`config.mk`:
```
export PLATFORM = ihp-sg13g2
export DESIGN_NAME = crc_job_sched
export DESIGN_NICKNAME = d
export VERILOG_FILES = /design/src/rtl/crc_sched_pkg.sv /design/src/rtl/crc_job_sched_rr_arbiter.sv /design/src/rtl/crc_job_sched.sv
export SDC_FILE = /design/constraint.sdc
export NUM_CORES = 1
export LEC_CHECK = 0
export BUFFER_PORTS_ARGS = -buffer_cell sg13g2_buf_2
export CORE_MARGIN = 20
export CORE_UTILIZATION = 35
export CTS_BUF_LIST = sg13g2_buf_4 sg13g2_buf_8
export CTS_CLUSTER_SIZE = 7
export DETAILED_ROUTE_END_ITERATION = 6
export PLACE_DENSITY = 0.61
export SLEW_MARGIN = 15
export SYNTH_ARGS = -nofsm -noshare
export SYNTH_HDL_FRONTEND = slang
export SYNTH_HIERARCHICAL = 1
export SYNTH_SLANG_ARGS = --single-unit
```
`constraint.sdc`:
```
create_clock -name clk_1 -period 4.7 [get_ports clk_1]
set_clock_uncertainty 0.2 [all_clocks]
set_input_delay 0.705 -clock clk_1 [delete_from_list [all_inputs] [get_ports clk_1]]
set_output_delay 0.705 -clock clk_1 [all_outputs]
set_load 0.005 [all_outputs]
```
`src/rtl/crc_sched_pkg.sv`:
```
// Shared types and constants for the CRC job scheduler.
// Optional build macro used by crc_job_sched: CRC_JOB_SCHED_TIMEOUT_EN.
package crc_sched_pkg;

    localparam int unsigned MSG_W       = 60;
    localparam int unsigned DEF_N_REQ   = 4;
    localparam int unsigned DEF_TIMEOUT = 64;

    typedef enum logic [1:0] {
        ST_IDLE  = 2'd0,
        ST_ISSUE = 2'd1,
        ST_WAIT  = 2'd2,
        ST_RESP  = 2'd3
    } sched_state_e;

endpackage

```
`src/rtl/crc_job_sched_rr_arbiter.sv`:
```
// Combinational round-robin arbiter: one-hot grant to the first request
// at or above ptr, wrapping via a double-width masked priority search.
module rr_arbiter #(
    parameter int unsigned N_REQ = 4,
    parameter int unsigned ID_W  = $clog2(N_REQ)
) (
    input  logic [N_REQ-1:0] req,
    input  logic [ID_W-1:0]  ptr,
    output logic [N_REQ-1:0] grant
);

    localparam int unsigned DW = 2 * N_REQ;

    logic [DW-1:0] dbl;
    logic [DW-1:0] mask;
    logic [DW-1:0] masked;
    logic          found;

    // Upper copy of req supplies the wrapped candidates below ptr.
    always_comb begin
        dbl    = {req, req};
        mask   = ~((DW'(1) << ptr) - DW'(1));
        masked = dbl & mask;
        grant  = '0;
        found  = 1'b0;
        for (int unsigned i = 0; i < DW; i++) begin
            if (masked[i] && !found) begin
                grant[i % N_REQ] = 1'b1;
                found            = 1'b1;
            end
        end
    end

endmodule

```
`src/rtl/crc_job_sched.sv`:
```
// Round-robin scheduler sharing one CRC pipeline among N_REQ requesters, one job in flight.
// Optional macro CRC_JOB_SCHED_TIMEOUT_EN adds a WAIT-state timeout reported on rsp_err.
module crc_job_sched
    import crc_sched_pkg::*;
#(
    parameter int unsigned N_REQ = DEF_N_REQ,
    parameter int unsigned ID_W  = $clog2(N_REQ),
    parameter int unsigned MSG_W = crc_sched_pkg::MSG_W
`ifdef CRC_JOB_SCHED_TIMEOUT_EN
    ,
    parameter int unsigned TIMEOUT = DEF_TIMEOUT
`endif
) (
    input  logic                   clk_1,
    input  logic                   rst_n,
    input  logic [N_REQ-1:0]       req_valid,
    output logic [N_REQ-1:0]       req_ready,
    input  logic [N_REQ*MSG_W-1:0] req_message,
    input  logic [N_REQ-1:0]       req_CRC,
    input  logic [N_REQ-1:0]       req_mode,
    output logic                   crc_in_valid,
    output logic                   crc_CRC,
    output logic                   crc_mode,
    output logic [MSG_W-1:0]       crc_message,
    input  logic                   crc_out_valid,
    input  logic [MSG_W-1:0]       crc_out,
    output logic                   rsp_valid,
    input  logic                   rsp_ready,
    output logic [ID_W-1:0]        rsp_id,
    output logic [MSG_W-1:0]       rsp_data,
    output logic                   rsp_err,
    output logic                   busy
);

    sched_state_e     state_q, state_d;
    logic [N_REQ-1:0] grant;
    logic [ID_W-1:0]  rr_ptr_q, rr_ptr_d;
    logic [ID_W-1:0]  job_id_q, job_id_d;
    logic [ID_W-1:0]  grant_idx;
    logic [MSG_W-1:0] grant_msg;
    logic             grant_crc, grant_mode;
    logic             transfer;
    logic             timeout_hit;

    logic             crc_in_valid_d, crc_CRC_d, crc_mode_d;
    logic [MSG_W-1:0] crc_message_d;
    logic             rsp_valid_d, rsp_err_d, busy_d;
    logic [ID_W-1:0]  rsp_id_d;
    logic [MSG_W-1:0] rsp_data_d;

    rr_arbiter #(
        .N_REQ (N_REQ),
        .ID_W  (ID_W)
    ) u_arb (
        .req   (req_valid),
        .ptr   (rr_ptr_q),
        .grant (grant)
    );

    assign req_ready = (state_q == ST_IDLE) ? grant : '0;
    assign transfer  = |req_ready;

    // Index and payload of the granted requester.
    always_comb begin
        grant_idx  = '0;
        grant_msg  = '0;
        grant_crc  = 1'b0;
        grant_mode = 1'b0;
        for (int unsigned i = 0; i < N_REQ; i++) begin
            if (grant[i]) begin
                grant_idx  = ID_W'(i);
                grant_msg  = req_message[i*MSG_W +: MSG_W];
                grant_crc  = req_CRC[i];
                grant_mode = req_mode[i];
            end
        end
    end

`ifdef CRC_JOB_SCHED_TIMEOUT_EN
    localparam int unsigned CNT_W = $clog2(TIMEOUT + 1);

    logic [CNT_W-1:0] to_cnt_q;

    assign timeout_hit = (state_q == ST_WAIT) && (to_cnt_q == CNT_W'(TIMEOUT - 1));

    // Counts WAIT cycles; held at zero in every other state.
    always_ff @(posedge clk_1 or negedge rst_n) begin
        if (!rst_n) begin
            to_cnt_q <= '0;
        end else if (state_q != ST_WAIT) begin
            to_cnt_q <= '0;
        end else begin
            to_cnt_q <= to_cnt_q + CNT_W'(1);
        end
    end
`else
    assign timeout_hit = 1'b0;
`endif

    // Next state and next registered outputs.
    always_comb begin
        state_d        = state_q;
        rr_ptr_d       = rr_ptr_q;
        job_id_d       = job_id_q;
        crc_in_valid_d = 1'b0;
        crc_CRC_d      = crc_CRC;
        crc_mode_d     = crc_mode;
        crc_message_d  = crc_message;
        rsp_valid_d    = rsp_valid;
        rsp_id_d       = rsp_id;
        rsp_data_d     = rsp_data;
        rsp_err_d      = rsp_err;

        unique case (state_q)
            ST_IDLE: begin
                if (transfer) begin
                    state_d        = ST_ISSUE;
                    job_id_d       = grant_idx;
                    crc_in_valid_d = 1'b1;
                    crc_CRC_d      = grant_crc;
                    crc_mode_d     = grant_mode;
                    crc_message_d  = grant_msg;
                    rr_ptr_d       = (grant_idx == ID_W'(N_REQ - 1)) ? '0 : grant_idx + ID_W'(1);
                end
            end
            ST_ISSUE: begin
                state_d = ST_WAIT;
            end
            ST_WAIT: begin
                // Completion takes priority over a coincident timeout.
                if (crc_out_valid) begin
                    state_d     = ST_RESP;
                    rsp_valid_d = 1'b1;
                    rsp_id_d    = job_id_q;
                    rsp_data_d  = crc_out;
                    rsp_err_d   = 1'b0;
                end else if (timeout_hit) begin
                    state_d     = ST_RESP;
                    rsp_valid_d = 1'b1;
                    rsp_id_d    = job_id_q;
                    rsp_data_d  = '0;
                    rsp_err_d   = 1'b1;
                end
            end
            ST_RESP: begin
                if (rsp_ready) begin
                    state_d     = ST_IDLE;
                    rsp_valid_d = 1'b0;
                end
            end
            default: begin
                state_d = ST_IDLE;
            end
        endcase

        busy_d = (state_d != ST_IDLE);
    end

    always_ff @(posedge clk_1 or negedge rst_n) begin
        if (!rst_n) begin
            state_q      <= ST_IDLE;
            rr_ptr_q     <= '0;
            job_id_q     <= '0;
            crc_in_valid <= 1'b0;
            crc_CRC      <= 1'b0;
            crc_mode     <= 1'b0;
            crc_message  <= '0;
            rsp_valid    <= 1'b0;
            rsp_id       <= '0;
            rsp_data     <= '0;
            rsp_err      <= 1'b0;
            busy         <= 1'b0;
        end else begin
            state_q      <= state_d;
            rr_ptr_q     <= rr_ptr_d;
            job_id_q     <= job_id_d;
            crc_in_valid <= crc_in_valid_d;
            crc_CRC      <= crc_CRC_d;
            crc_mode     <= crc_mode_d;
            crc_message  <= crc_message_d;
            rsp_valid    <= rsp_valid_d;
            rsp_id       <= rsp_id_d;
            rsp_data     <= rsp_data_d;
            rsp_err      <= rsp_err_d;
            busy         <= busy_d;
        end
    end

endmodule

```
Word-level counts from Yosys, hierarchy flattened
Cells that the tools add are included.
{"block": "op_classes", "bitwise_logic": 2, "n_addsub": 2, "n_mul": 0, "n_shift": 1, "n_div": 0, "n_lt_le_gt_ge": 0, "n_mux": 43, "eq_ne": 6, "reduce_logical": 21}
{"cell": "60-bit two-way mux", "n": 5}
{"cell": "1-bit two-way mux", "n": 28}
{"cell": "2-bit two-way mux", "n": 7}
{"cell": "8-bit AND", "n": 1}
{"cell": "8-bit inverter", "n": 1}
{"cell": "2-bit case mux with 4 select lines", "n": 1}
{"cell": "1-bit by 2-bit left shift with 8-bit output (first input constant)", "n": 1}
{"cell": "8-bit by 2-bit subtractor with 8-bit output (second input constant)", "n": 1}
{"cell": "1-bit logical AND", "n": 7}
{"cell": "1-bit zero test", "n": 7}
{"cell": "2-bit == test (second input constant)", "n": 3}
{"cell": "4-bit two-way mux", "n": 1}
{"cell": "2-bit != test (second input constant)", "n": 2}
{"cell": "2-bit AND reduction", "n": 2}
{"cell": "2-bit nonzero test", "n": 2}
{"cell": "4-bit OR reduction", "n": 1}
{"cell": "3-bit AND reduction", "n": 1}
{"cell": "2-bit by 1-bit adder with 2-bit output (second input constant)", "n": 1}
{"cell": "2-bit by 1-bit == test with 1-bit output (second input constant)", "n": 1}
{"cell": "2-bit zero test", "n": 1}
{"cell": "1-bit case mux with 2 select lines", "n": 1}
{"block": "totals", "rom_bits": 0, "word_cells": 87, "output_inout_bits": 132, "latchBits": 0, "ramBits": 0, "register_bits": 134, "n_memories": 0, "inputBits": 316}

Logic depth before layout (Yosys ltp)
Gate-level depths: netlist of run 1.
{"block": "depth", "word_depth": 31, "ltp_mapped": 11, "mapped_depth_nobuf": 8}

By module
The synthesis of run 1 kept the hierarchy.
{"mod": "crc_job_sched", "area_each_um2": 12923.4, "n_inst": 1, "cells_each": 662, "seq_area_each_um2": 6515.5}
{"mod": "rr_arbiter", "area_each_um2": 197.8, "n_inst": 1, "cells_each": 23, "seq_area_each_um2": 0.0}

Worst setup path after synthesis of run 1
Ideal clock, no wire load.
{"block": "synth_timing", "path_type": "input to output", "from": "input req_valid[1]", "to": "output req_ready[3]", "stages": 7, "t_required_ns": 3.795, "setup_slack_ns": 2.443, "path_buffers": 3, "arrival_time_ns": 1.352, "cell_sequence": "nor2_1 > o21ai_1 > a21oi_1 > buf_4 > buf_4 > buf_2 > and2_1"}
{"block": "synth_between", "elab_chain_cells": 22}
{"item": "from (decl)", "line": "crc_job_sched.sv:16", "source": "input logic [N_REQ-1:0] req_valid,"}
{"item": "8-bit AND *", "line": "crc_job_sched_rr_arbiter.sv:23", "source": "masked = dbl & mask;"}
{"item": "1-bit logical AND", "line": "crc_job_sched_rr_arbiter.sv:27", "source": "if (masked[i] && !found) begin"}
{"item": "1-bit two-way mux", "line": "crc_job_sched_rr_arbiter.sv:27"}
{"item": "1-bit zero test", "line": "crc_job_sched_rr_arbiter.sv:27"}
{"item": "1-bit logical AND", "line": "crc_job_sched_rr_arbiter.sv:27"}
{"item": "1-bit two-way mux", "line": "crc_job_sched_rr_arbiter.sv:27"}
{"item": "1-bit zero test", "line": "crc_job_sched_rr_arbiter.sv:27"}
{"item": "1-bit logical AND", "line": "crc_job_sched_rr_arbiter.sv:27"}
{"item": "[... 7 more ...]"}
{"item": "1-bit zero test", "line": "crc_job_sched_rr_arbiter.sv:27"}
{"item": "1-bit logical AND", "line": "crc_job_sched_rr_arbiter.sv:27"}
{"item": "1-bit two-way mux", "line": "crc_job_sched_rr_arbiter.sv:27"}
{"item": "1-bit zero test", "line": "crc_job_sched_rr_arbiter.sv:27"}
{"item": "1-bit logical AND", "line": "crc_job_sched_rr_arbiter.sv:27"}
{"item": "1-bit two-way mux *", "line": "crc_job_sched_rr_arbiter.sv:27"}
{"item": "via grant[3]", "line": "crc_job_sched.sv:36", "source": "logic [N_REQ-1:0] grant;"}
{"item": "4-bit two-way mux *", "line": "crc_job_sched.sv:60", "source": "assign req_ready = (state_q == ST_IDLE) ? grant : '0;"}
{"item": "to (decl)", "line": "crc_job_sched.sv:17", "source": "output logic [N_REQ-1:0] req_ready,"}
The timed path passes the listed nets; every way through them passes the cells marked *.

Final worst setup path of run 1
{"block": "layout_timing", "from": "input req_valid[0]", "to": "register crc_message[51]"}
{"item": "8-bit AND *", "line": "crc_job_sched_rr_arbiter.sv:23"}
{"item": "1-bit two-way mux", "line": "crc_job_sched_rr_arbiter.sv:27"}
{"item": "1-bit zero test", "line": "crc_job_sched_rr_arbiter.sv:27"}
{"item": "1-bit logical AND", "line": "crc_job_sched_rr_arbiter.sv:27"}
{"item": "1-bit two-way mux", "line": "crc_job_sched_rr_arbiter.sv:27"}
{"item": "1-bit zero test", "line": "crc_job_sched_rr_arbiter.sv:27"}
{"item": "1-bit logical AND", "line": "crc_job_sched_rr_arbiter.sv:27"}
{"item": "1-bit two-way mux", "line": "crc_job_sched_rr_arbiter.sv:27"}
{"item": "[... 8 more ...]"}
{"item": "1-bit two-way mux", "line": "crc_job_sched_rr_arbiter.sv:27"}
{"item": "1-bit zero test", "line": "crc_job_sched_rr_arbiter.sv:27"}
{"item": "1-bit logical AND", "line": "crc_job_sched_rr_arbiter.sv:27"}
{"item": "1-bit two-way mux *", "line": "crc_job_sched_rr_arbiter.sv:27"}
{"item": "via grant[2]", "line": "crc_job_sched.sv:36"}
{"item": "4-bit two-way mux", "line": "crc_job_sched.sv:60"}
{"item": "4-bit OR reduction", "line": "crc_job_sched.sv:61", "source": "assign transfer = |req_ready;"}
{"item": "2-bit AND reduction (no source line)"}
{"item": "to (signal assigned)", "line": "crc_job_sched.sv:180", "source": "crc_message <= crc_message_d;"}
{"item": "to (decl)", "line": "crc_job_sched.sv:24", "source": "output logic [MSG_W-1:0] crc_message,"}
Marks and branches as above.
A chain may end at the register's enable or synchronous reset.

==> results.md, run 1 <==
* Outcome: complete, but fails checks
* Failing checks: max-fanout violations
* Routed length per placed instance at 33.3 um
* Total length of routed Metal4 wires at 542 um
* Library cell appearing most often on the critical path: sg13g2_buf_1
* Largest net degree at the start of global routing at 17
* Average via count per standard cell at between 5 and 6
* TritonCTS clock tree: built
* Yosys top cell by area: sg13g2_dfrbpq_1
* Final weighted congestion of routability-driven global placement at 0.667
* Register area at 6520 um2
* Synthesized area at 13,100 um2
* Sort of element at the start of the critical path: input port
* Yosys Warn Count at 4
* Number of top-level pins at around 450
* Routed wire length at 40,800 um
* Initial antenna violation count at 0
* Half-perimeter wire length after detailed placement at roughly 34,000 um
* DRC violation count after routing at 0
* Die W at between 200 and 250 um
* Final layout net count at between 1.5k and 2k
* Multi-input combinational cell area at 5130 um2
* Post-synthesis xor/xnor area fraction at 0%
* Min Tclk post-route at 2.64 ns
* Clock Sinks at 133
* Metal2 wire length at 18,300 um
* Inserted Clock Buffers at slightly below 50
* Height of the die at around 230 um
* Highest fanout seen on the critical path at 8
* H-tree depth reported by CTS at 5
* Path type of the worst setup path: in -> reg
* Area share of and/or/nand/nor cells after synthesis at 10.8%
* Post-place instance area at 16,800 um2
* Cell with the largest stage delay on the worst path: sg13g2_a21oi_1
* Slowest stage delay, CP at 0.28 ns
* Layout fillers at around 2.1k
* Slew at the pin closest to its max-slew limit at 0.467 ns
* Total via count in the routed design at 6,886
* Number of gates resized after CTS at 0
* Latest clock arrival within the worst-skew pair at ~0.3 ns
* Metal3 WL post-DR at 21,900 um
* Compound-cell area share of the yosys netlist at 19.7%
* Count of endpoints failing setup in the final report at 0
* Initial DRC count at 320
* Buffer type at the clock tree root: sg13g2_buf_8
* Starting Density at 35.9%
* Data arrival time of the critical path at 2.61 ns
* Sequential element share of the synthesized area at between 40% and 50%
* Proportion of netlist area held by the largest area contributor at approximately 50%
* Antenna Violating Nets Remaining at 0
* Residual overflow from global routing at 0
* Count of cells along the worst register-to-register path at 12
* Gate Count Post-Synth at 685
* Global-route total usage across every layer at 9.71%
* Fraction of synthesized area in multiplexers at 8.57%
* DR pass1 iterations at 4
* Number of global-route vias before repair at 7,769
* First-pass GRT wire length at 58,800 um
* Hold Path Cell Cnt at 2
* Hold Vio Cnt, Final at 0
* Fraction of final layout cells with drive strength greater than 1 at 45.3%
* Worst EP required at 4.67 ns
* Highest Clock Rate at 0.379 GHz
* Number of setup buffers added after CTS at 0
* Fin area at 18,000 um2
* CORE AREA at 36,600 um2
* Port Buffers at 446
* RSZ-0062 raised after global routing: no
* Number of distinct library cells after synthesis at 28
* Signed area change from the synthesized netlist to the final layout at 37.1%
* Maximum buffer depth of the clock tree at 3
* CTS clock-pin slew for the worst setup and hold paths at 0.02 ns
* Dominant combinational cell family by area after synthesis: compound AO/OA/AOI/OAI gates
* Std cell rows at 50
* Relative slew margins at 81.4%
* Number of well taps at 0
* Pins over their fanout limit at 1
* Setup total negative slack at 0 ns
* Average footprint of a synthesized cell at 19.2 um2
* Inserted Diodes at 0
* LEAKAGE at about 1300 nW
* Area of the die at about 55,000 um2
* Total power per unit cell area at 293 nW/um2
* Max-capacitance violation count at 0
* Chain of cells forming the critical path: buf_2 > nor2_1 > o21ai_1 > a21oi_1 > buf_1 > buf_1 > buf_1 > buf_1 > buf_1 > buf_1 > a221oi_1 > nand2b_1 > a22oi_1
* Hold/Removal Path Class: reg -> reg
* Number of max-slew violations in the final report at 0
* Largest cells by area after synthesis: sg13g2_dfrbpq_1, sg13g2_nand2b_1, sg13g2_mux2_1
* Hold buffer count at cts at 0
* Maximum vdd ir drop at between 3 and 4 mV
* Synthesized flop and latch total at 133
* Kind of capture point of the worst setup path: flop
* Post-route total power at 0.00527 W
* Final cycle utilization of the critical path at between 50% and 60%
* Post-synthesis net count at roughly 1.0k
## layer usage
| metal | up-vias | global-route usage [%] | share of wire [%] |
|---|---|---|---|
| Metal5 | - | 0 | 0 |
| Metal2 | 3176 | 20.4 | 45 |
| Metal4 | 0 | 0 | 1.3 |
| Metal3 | 92 | 18.5 | 54 |
| Metal1 | 3618 | - | - |
## cell families (layout without fill, tap and decap cells)
logic type,after synthesis,after routing
DFF,133,133
and+or+nand+nor,154,154
AOI/OAI and AO/OA,204,204
buffers and inverters,131,670
muxes,62,62
other,1,1
## worst paths after layout
| check | start | endpoint | slack (ns) |
|---|---|---|---|
| max | req_valid[0] | crc_message[51] | 2.06 |
| min | crc_message[30] | crc_message[30] | 0.09 |
| max reg2reg | rr_ptr_q[1] | crc_message[51] | 2.28 |
| min reg2reg | crc_message[30] | crc_message[30] | 0.09 |
| max in group asynchronous | rst_n | rsp_data[11] | 2.81 |
| min in group asynchronous | rst_n | crc_message[52] | 0.46 |
## synth_stat cells (all sizes together)
cell and number:
nor3 3, buf 61, dfrbpq 133, nor2b 3, nor2 9, a22oi 62, tielo 1, nand2b 127
inv 70, mux2 62, nor4 2, nand2 4, and2 4, a21oi 68, a221oi 62, o21ai 9
nand3 2, a21o 3
## sequential cells by signal (all words and copies together), names as in the netlist
register and count:
crc_message 60, crc_in_valid 1, rsp_data 60, crc_mode 1, crc_CRC 1, job_id_q 2
rsp_valid 1, rsp_id 2, rr_ptr_q 2, state_q 2, busy 1
## critical path, delay by kind of cell
kind                   cells  cell delay (ns)
buffers and inverters      7             1.15
AOI/OAI and AO/OA          4             0.54
and+or+nand+nor            2             0.19
## placed cells by master (no fill, tap or decap), drive strengths merged
cell,instances
nor3,3
a21oi,68
a22oi,62
a221oi,62
mux2,62
dfrbpq,133
o21ai,9
nand2,4
nor2b,3
a21o,3
nand3,2
nand2b,127
buf,595
tielo,1
and2,4
nor4,2
inv,75
nor2,9
## cell type report
class	count	share of cell area [%]
inverters	70	2.15
flip-flops and latches	133	36.2
tie cells	1	0.0403
multi-input cells	420	28.5
clock inverters	5	0.151
repair buffers	546	26.5
clock buffers	49	6.42
## stage by stage
stage               hold slack, ns  cells  util [%]  setup slack (ns)
finish                      0.0931   1224      49.2              2.06
floorplan                   0.0679    685         -              2.44
global route                 0.107   1224      49.2              1.87
CTS                         0.0968   1224      49.2              2.13
global placement            0.0840   1170      46.0              1.88
detailed placement          0.0900   1170      46.0              1.81
## report_power, final
group	total [W]	internal, W	switching, W
clock	0.00114	0.000764	0.000375
sequential	0.00248	0.00229	0.000187
combinational	0.00165	0.000844	0.000803
total	0.00527	0.00390	0.00136
No activity file was read; power rests on OpenSTA's default activity.
==> inputs of run 2 (changes only) <==
--- a/config.mk
+++ b/config.mk
@@ -11,7 +11,7 @@
 export CTS_BUF_LIST = sg13g2_buf_4 sg13g2_buf_8
 export CTS_CLUSTER_SIZE = 7
 export DETAILED_ROUTE_END_ITERATION = 6
-export PLACE_DENSITY = 0.61
+export PLACE_DENSITY = 0.64
 export SLEW_MARGIN = 15
 export SYNTH_ARGS = -nofsm -noshare
 export SYNTH_HDL_FRONTEND = slang
==> constraint.sdc (replaced) <==
create_clock -name clk_1 -period 2.17 [get_ports clk_1]
set_clock_uncertainty 0.2 [all_clocks]
set_input_delay 0.3255 -clock clk_1 [delete_from_list [all_inputs] [get_ports clk_1]]
set_output_delay 0.3255 -clock clk_1 [all_outputs]
set_load 0.005 [all_outputs]
==> run 2 against run 1 <==
Effect of this change: the run still ends with max-fanout violations unresolved; die area did not move; clock power rose by 120%; cell area rose by 5.7%; register-to-register slack got worse by 2.0 ns; total power rose by 120%; non-clock buffer count rose by 68; first-iteration DRC count rose by 12%; via count rose by 5.0%; combinational power rose by 130%; setup slack got worse by 1.8 ns; critical endpoint is now req_ready[2].
==> results.md, run 2 (synthesis gave the netlist of run 1 again) <==
* Outcome: complete, but fails checks
* Failing checks: max-fanout violations
* Data arrival time of the critical path at 1.42 ns (-1.19 ns)
* Half-perimeter wire length after detailed placement at 34,700 um (+0.69%)
* Kind of capture point of the worst setup path: primary output
* Starting Density at 35.9% (unchanged)
* Number of max-slew violations in the final report at 0 (unchanged)
* DR pass1 iterations at 4 (unchanged)
* Total power per unit cell area at 611 nW/um2 (+110%)
* Number of global-route vias before repair at 7,740 (-0.37%)
* TritonCTS clock tree: built
* Layout fillers at 2,062 (-2.6%)
* Buffer type at the clock tree root: sg13g2_buf_8
* Std cell rows at 50 (unchanged)
* Number of top-level pins at 448 (unchanged)
* R2R Setup Slk at 0.30 ns (-1.98 ns)
* Global-route total usage across every layer at 9.84% (+0.13 points)
* Count of endpoints failing setup in the final report at 0 (unchanged)
* Fraction of final layout cells with drive strength greater than 1 at 44.4% (-0.83 points)
* Port Buffers at 446 (unchanged)
* CORE AREA at 36,600 um2 (unchanged)
* Grt Metal2 use at 22.6% (+2.2 points)
* Slew at the pin closest to its max-slew limit at 0.292 ns (-0.175 ns)
* Hold Vio Cnt, Final at 0 (unchanged)
* Top Registers: crc_message: 60 flops, rsp_data: 60 flops
* H-tree depth reported by CTS at 5 (unchanged)
* Inserted Diodes at 0 (unchanged)
* Routed wire length at 42,700 um (+4.6%)
* Routed length per placed instance at 33.0 um (-0.89%)
* Initial DRC count at 359 (+12%)
* Metal3 WL post-DR at 20,700 um (-5.8%)
* Global routing usage on Metal4 at 0.0961% (+0.096 points)
* Leading cell type in the layout, fill and taps excluded: sg13g2_buf_2
* LEAKAGE at 1250 nW (-3.0%)
* Post-Place Setup Slack at 0.161 ns (-1.64 ns)
* Initial antenna violation count at 0 (unchanged)
* Largest net degree at the start of global routing at 17 (unchanged)
* Layer carrying the most global-route usage: Metal2
* Metal3 Resource Use GR at 17.2% (-1.3 points)
* Maximum vdd ir drop at 7.51 mV (+98%)
* Final weighted congestion of routability-driven global placement at 0.662 (-0.76%)
* Final cycle utilization of the critical path at 89.4%
* Highest Clock Rate at 0.515 GHz
* Final layout net count at 1,605 (+4.4%)
* Final critical-path setup slack at 0.229 ns (-1.83 ns)
* Signed area change from the synthesized netlist to the final layout at 45.0%
* Area of the die at 54,600 um2 (unchanged)
* Residual overflow from global routing at 0 (unchanged)
* Path type of the worst setup path: reg -> out
* DRC violation count after routing at 0 (unchanged)
* Worst EP required at 1.64 ns (-3.03 ns)
* Sort of element at the start of the critical path: flop
* Max-capacitance violation count at 0 (unchanged)
* Setup total negative slack at 0 ns (unchanged)
* Relative slew margins at 88.4% (+7.0 points)
* Latest clock arrival within the worst-skew pair at 0.30 ns (about the same)
* Clock Sinks at 133 (unchanged)
* Hold/Removal Path Class: in -> reg
* Slowest stage delay, CP at 0.29 ns (about the same)
* Number of well taps at 0 (unchanged)
* Antenna Violating Nets Remaining at 0 (unchanged)
* Min Tclk post-route at slightly below 2 ns
* First-pass GRT wire length at 59,700 um (+1.5%)
* Highest fanout seen on the critical path at 8 (unchanged)
* Average via count per standard cell at 5.59 (-0.56%)
* Commonest cells after routing, fill and taps aside: sg13g2_buf_2, sg13g2_dfrbpq_1, sg13g2_nand2b_1, sg13g2_buf_1, sg13g2_inv_1
* Count of cells along the worst register-to-register path at 10 (-2)
* Total via count in the routed design at 7,228 (+5.0%)
* RSZ-0062 raised after global routing: no
* Die W at 234 um (unchanged)
* CTS clock-pin slew for the worst setup and hold paths at 0.03 ns (about the same)
* Height of the die at 234 um (unchanged)
* Chain of cells forming the critical path: o21ai_1 > a21oi_1 > buf_1 > and2_1 > buf_2
* Total length of routed Metal4 wires at 798 um (+47%)
* Pins over their fanout limit at 1 (unchanged)
* Number of setup buffers added after CTS at 0 (unchanged)
* Inserted Clock Buffers at 49 (unchanged)
* Metal2 wire length at 21,200 um (+16%)
* Hold Path Cell Cnt at 3 (+1)
* Cell with the largest stage delay on the worst path: sg13g2_dfrbpq_1
* Maximum buffer depth of the clock tree at 3 (unchanged)
run 2: what timing repair did:
item	in CTS	in global routing
hold endpoints to repair	23	20
hold buffers	23	20
resized for setup	0	0
run 2: path summary, 6_finish.rpt:
kind | start | end
worst min-delay path | req_message[50] | crc_message[50]
worst max-delay path | rr_ptr_q[1] | req_ready[2]
max in group asynchronous | rst_n | crc_message[25]
worst max register to register | rr_ptr_q[1] | crc_message[20]
min in group asynchronous | rst_n | crc_message[8]
worst min register to register | job_id_q[0] | job_id_q[0]
run 2: per-stage QoR:
| step | area, um2 | hold WS (ns) | power, W | std cells | utilization [%] |
|---|---|---|---|---|---|
| 3_3_place_gp | 17100 | 0.0836 | 0.00906 | 1195 | 46.9 |
| 3_5_place_dp | 17100 | 0.0876 | 0.00912 | 1195 | 46.9 |
| 2_1_floorplan | 13100 | 0.0679 | 0.00757 | 685 | - |
| 4_1_cts | 18700 | 0.000186 | 0.0117 | 1272 | 51.2 |
| 6_report | 19000 | 0.0228 | 0.0116 | 1292 | 52.1 |
| 5_1_grt | 19000 | -0.000293 | 0.0123 | 1292 | 52.1 |
run 2: layout make-up:
| cell class | instances | area [um2] | area share [%] |
|---|---|---|---|
| sequential | 133 | 6520 | 34.2 |
| clock inverter | 5 | 27.2 | 0.143 |
| tie | 1 | 7.26 | 0.0381 |
| multi-input combinational | 420 | 5130 | 27.0 |
| inverter | 70 | 386 | 2.03 |
| timing repair buffer | 614 | 5810 | 30.5 |
| clock buffer | 49 | 1160 | 6.07 |
run 2: power breakdown:
part	switching (W)	internal, W
Combinational	0.00181	0.00198
Clock	0.000819	0.00166
Sequential	0.000406	0.00497
run 2: per-layer routing:
| layer | part of all wire [%] | vias up |
|---|---|---|
| Metal1 | - | 3752 |
| Metal2 | 50 | 3347 |
| Metal3 | 48 | 129 |
| Metal4 | 1.9 | 0 |
| Metal5 | 0 | - |
run 2: critical path, delay by kind of cell (launching register included):
| family | cells | cell delay, ns |
|---|---|---|
| AOI/OAI and AO/OA | 2 | 0.36 |
| and+or+nand+nor | 1 | 0.13 |
| buffers and inverters | 2 | 0.33 |
| DFF | 1 | 0.29 |
==> inputs of run 3 (changes only) <==
--- a/config.mk
+++ b/config.mk
@@ -11,9 +11,8 @@
 export CTS_BUF_LIST = sg13g2_buf_4 sg13g2_buf_8
 export CTS_CLUSTER_SIZE = 7
 export DETAILED_ROUTE_END_ITERATION = 6
-export PLACE_DENSITY = 0.64
+export PLACE_DENSITY = 0.62
 export SLEW_MARGIN = 15
 export SYNTH_ARGS = -nofsm -noshare
 export SYNTH_HDL_FRONTEND = slang
-export SYNTH_HIERARCHICAL = 1
 export SYNTH_SLANG_ARGS = --single-unit
==> run 3 against run 2 <==
Effect of this change: the run still ends with max-fanout violations unresolved; clock power hardly changed; first-iteration DRC count is 21% higher; global-route usage rose by 0.61 points; largest cell class unchanged; total power increased by 4.8%; largest power group unchanged; hold slack improved by 0.0020 ns; sequential share of layout area down 2.2 points; setup slack improved by 0.0066 ns; critical endpoint unchanged; cell count rose by 3.9%; utilization fell by 0.95 points; non-clock buffer count is 55 higher.
==> results.md, run 3 <==
* Initial antenna violation count at 0 (unchanged)
* Number of distinct library cells after synthesis at 26 (-7.1%)
* Slew at the pin closest to its max-slew limit at 0.420 ns (+0.128 ns)
* Cell with the largest stage delay on the worst path: sg13g2_dfrbpq_1
* DR pass1 iterations at 5 (+1)
* H-tree depth reported by CTS at 5 (unchanged)
* Switching Power at 0.00310 W (+2.0%)
* Top post-synthesis cells by count: sg13g2_nand4_1, sg13g2_dfrbpq_1, sg13g2_mux2_1, sg13g2_nand3b_1, sg13g2_buf_8
* DRC violation count after routing at 0 (unchanged)
* Buffer type at the clock tree root: sg13g2_buf_8
* Gate Count Post-Synth at 708 (+3.4%)
* Number of gates resized after CTS at 0 (unchanged)
* Fraction of final layout cells with drive strength greater than 1 at 38.7% (-5.7 points)
* Max-capacitance violation count at 0 (unchanged)
* Data arrival time of the critical path at 1.41 ns (about the same)
* Path type of the worst setup path: reg -> out
* Final layout net count at 1,655 (+3.1%)
* Setup total negative slack at 0 ns (unchanged)
* Std cell rows at 52 (+4.0%)
* Layout fillers at 2,309 (+12%)
* Residual overflow from global routing at 0 (unchanged)
* Starting Density at 36.2% (+0.33 points)
* Height of the die at 243 um (+4.0%)
* Total internal power at 0.00910 W (+5.8%)
* Maximum vdd ir drop at 15.0 mV (+100%)
* Total power per unit cell area at 600 nW/um2 (-2.0%)
* Area of the die at 59,000 um2 (+8.2%)
* Slowest stage delay, CP at 0.26 ns (-0.03 ns)
* Predominant post-synthesis flop cell: sg13g2_dfrbpq_1
* Failing checks: max-fanout violations
* Switching share of total power at 25.4% (-0.70 points)
* Most frequent cell after synthesis: sg13g2_nand4_1
* Number of global-route vias before repair at 8,772 (+13%)
* Kind of capture point of the worst setup path: primary output
* Sequential element share of the synthesized area at 45.2% (-4.5 points)
* R2R Setup Slk at 0.41 ns (+0.11 ns)
* Largest net degree at the start of global routing at 17 (unchanged)
* Fraction of power consumed by combinational cells at 35.6% (+3.1 points)
* Number of max-slew violations in the final report at 0 (unchanged)
* Highest fanout seen on the critical path at 8 (unchanged)
* Total via count in the routed design at 8,252 (+14%)
* Synthesized area at 14,400 um2 (+9.9%)
* Sort of element at the start of the critical path: flop
* Yosys top cell by area: sg13g2_dfrbpq_1
* Hold Vio Cnt, Final at 0 (unchanged)
* Number of top-level pins at 448 (unchanged)
* TritonCTS clock tree: built
* Commonest cells after routing, fill and taps aside: sg13g2_buf_2, sg13g2_nand4_1, sg13g2_buf_1, sg13g2_dfrbpq_1
* LEAKAGE at 1360 nW (+8.8%)
* Synthesized flop and latch total at 133 (unchanged)
* RSZ-0062 raised after global routing: no
* Final cycle utilization of the critical path at 89.1% (-0.31 points)
* Hold/Removal Path Class: in -> reg
* Half-perimeter wire length after detailed placement at 39,800 um (+15%)
* Leading cell type in the layout, fill and taps excluded: sg13g2_buf_2
* Post-synthesis net count at 1,024 (+2.3%)
* Initial DRC count at 436 (+21%)
* Inserted Diodes at 0 (unchanged)
* Final weighted congestion of routability-driven global placement at 0.628 (-5.2%)
* Inserted Clock Buffers at 49 (unchanged)
* Outcome: complete, but fails checks
* First-pass GRT wire length at 68,200 um (+14%)
* Largest cells by area after synthesis: sg13g2_dfrbpq_1, sg13g2_mux2_1, sg13g2_nand4_1
* CORE AREA at 39,800 um2 (+8.9%)
* Count of endpoints failing setup in the final report at 0 (unchanged)
* Average via count per standard cell at 6.15 (+9.9%)
* Antenna Violating Nets Remaining at 0 (unchanged)
* Die W at 243 um (+4.0%)
* Maximum buffer depth of the clock tree at 3 (unchanged)
* Port Buffers at 446 (unchanged)
* Min Tclk post-route at 1.93 ns (-0.00662 ns)
* Power share of the sequential group at 44.1% (-2.1 points)
* Latest clock arrival within the worst-skew pair at 0.30 ns (about the same)
* Top Registers: crc_message: 60 flops, rsp_data: 60 flops
* Relative slew margins at 83.2% (-5.1 points)
* Number of well taps at 0 (unchanged)
* CTS clock-pin slew for the worst setup and hold paths at 0.03 ns (about the same)
* Average footprint of a synthesized cell at 20.4 um2 (+6.3%)
* Worst EP required at 1.64 ns (about the same)
* Core utilization of the finished layout at 51.1% (-0.95 points)
* Pins over their fanout limit at 1 (unchanged)
* Yosys Warn Count at 1 (-3)
* Routed wire length at 48,700 um (+14%)
* Clock Sinks at 133 (unchanged)
* Clock network fraction of total power at 20.3% (-1.0 points)
* Chain of cells forming the critical path: inv_1 > a221oi_1 > buf_1 > nand2b_1 > nor2_1 > buf_2
* Global-route total usage across every layer at 10.5% (+0.61 points)
* Routed length per placed instance at 36.3 um (+9.9%)
* Signed area change from the synthesized netlist to the final layout at 41.1%
* Highest Clock Rate at 0.517 GHz (+0.34%)
* Proportion of netlist area held by the largest area contributor at 45.2% (-4.5 points)
run 3: worst paths after layout:
path	from	to	cells past startpoint
worst max-delay path	rr_ptr_q[1]	req_ready[2]	6
worst min-delay path	crc_out[49]	rsp_data[49]	2
worst max register to register	rr_ptr_q[1]	crc_message[52]	8
worst min register to register	rsp_valid	rsp_valid	2
max in group asynchronous	rst_n	rsp_data[48]	3
min in group asynchronous	rst_n	rsp_data[34]	1
run 3: timing repair:
| action | 4_1_cts | 5_1_grt |
|---|---|---|
| setup buffers | 0 | 2 |
| hold buffers | 39 | 20 |
| setup endpoints to repair | 0 | 1 |
| hold endpoints to repair | 39 | 20 |
run 3: cell type report:
cell class	count	area, um2	area share [%]
tie cells	1	7.26	0.0357
repair buffers	669	6340	31.1
clock buffers	49	1160	5.68
flip-flops and latches	133	6520	32.0
inverters	6	32.7	0.161
multi-input cells	479	6270	30.8
clock inverters	5	27.2	0.134
run 3: power groups by stage:
stage	Clock (W)	Combinational, W	Sequential [W]
2_1_floorplan	0	0.00280	0.00533
4_1_cts	0.00251	0.00432	0.00539
5_1_grt	0.00265	0.00468	0.00549
3_3_place_gp	0	0.00424	0.00538
3_5_place_dp	0	0.00427	0.00539
6_report	0.00248	0.00434	0.00538
run 3: worst max-delay path, delay by kind of cell (launching register included):
| kind | cells | cell delay (ns) |
|---|---|---|
| AOI/OAI and AO/OA | 1 | 0.25 |
| buffers and inverters | 3 | 0.39 |
| DFF | 1 | 0.26 |
| and+or+nand+nor | 2 | 0.21 |
run 3: kinds of logic after synthesis:
| family | count (synthesis) | synth area share [%] |
|---|---|---|
| AOI/OAI and AO/OA | 16 | 1.18 |
| DFF | 133 | 45.2 |
| buffers and inverters | 95 | 11.3 |
| other | 1 | 0.0503 |
| and+or+nand+nor | 339 | 26.7 |
| muxes | 124 | 15.6 |
run 3: per-stage QoR:
stage          instances  total power [W]  instance area [um2]  setup slack, ns  hold WS (ns)
2_1_floorplan        708          0.00813                14400            0.709        0.0799
3_3_place_gp        1227          0.00962                18200            0.291        0.0887
3_5_place_dp        1227          0.00966                18200            0.277        0.0919
4_1_cts             1320           0.0122                20000           0.0823     0.0000446
5_1_grt             1342           0.0128                20300           0.0335       0.00161
6_report            1342           0.0122                20300            0.236        0.0248
run 3: routing by layer:
metal	GRT usage, %	vias to the layer above	wire (um)
Metal1	-	4108	-
Metal2	24.7	3946	24400
Metal3	17.5	196	22800
Metal4	0.369	2	1480
Metal5	0	-	14
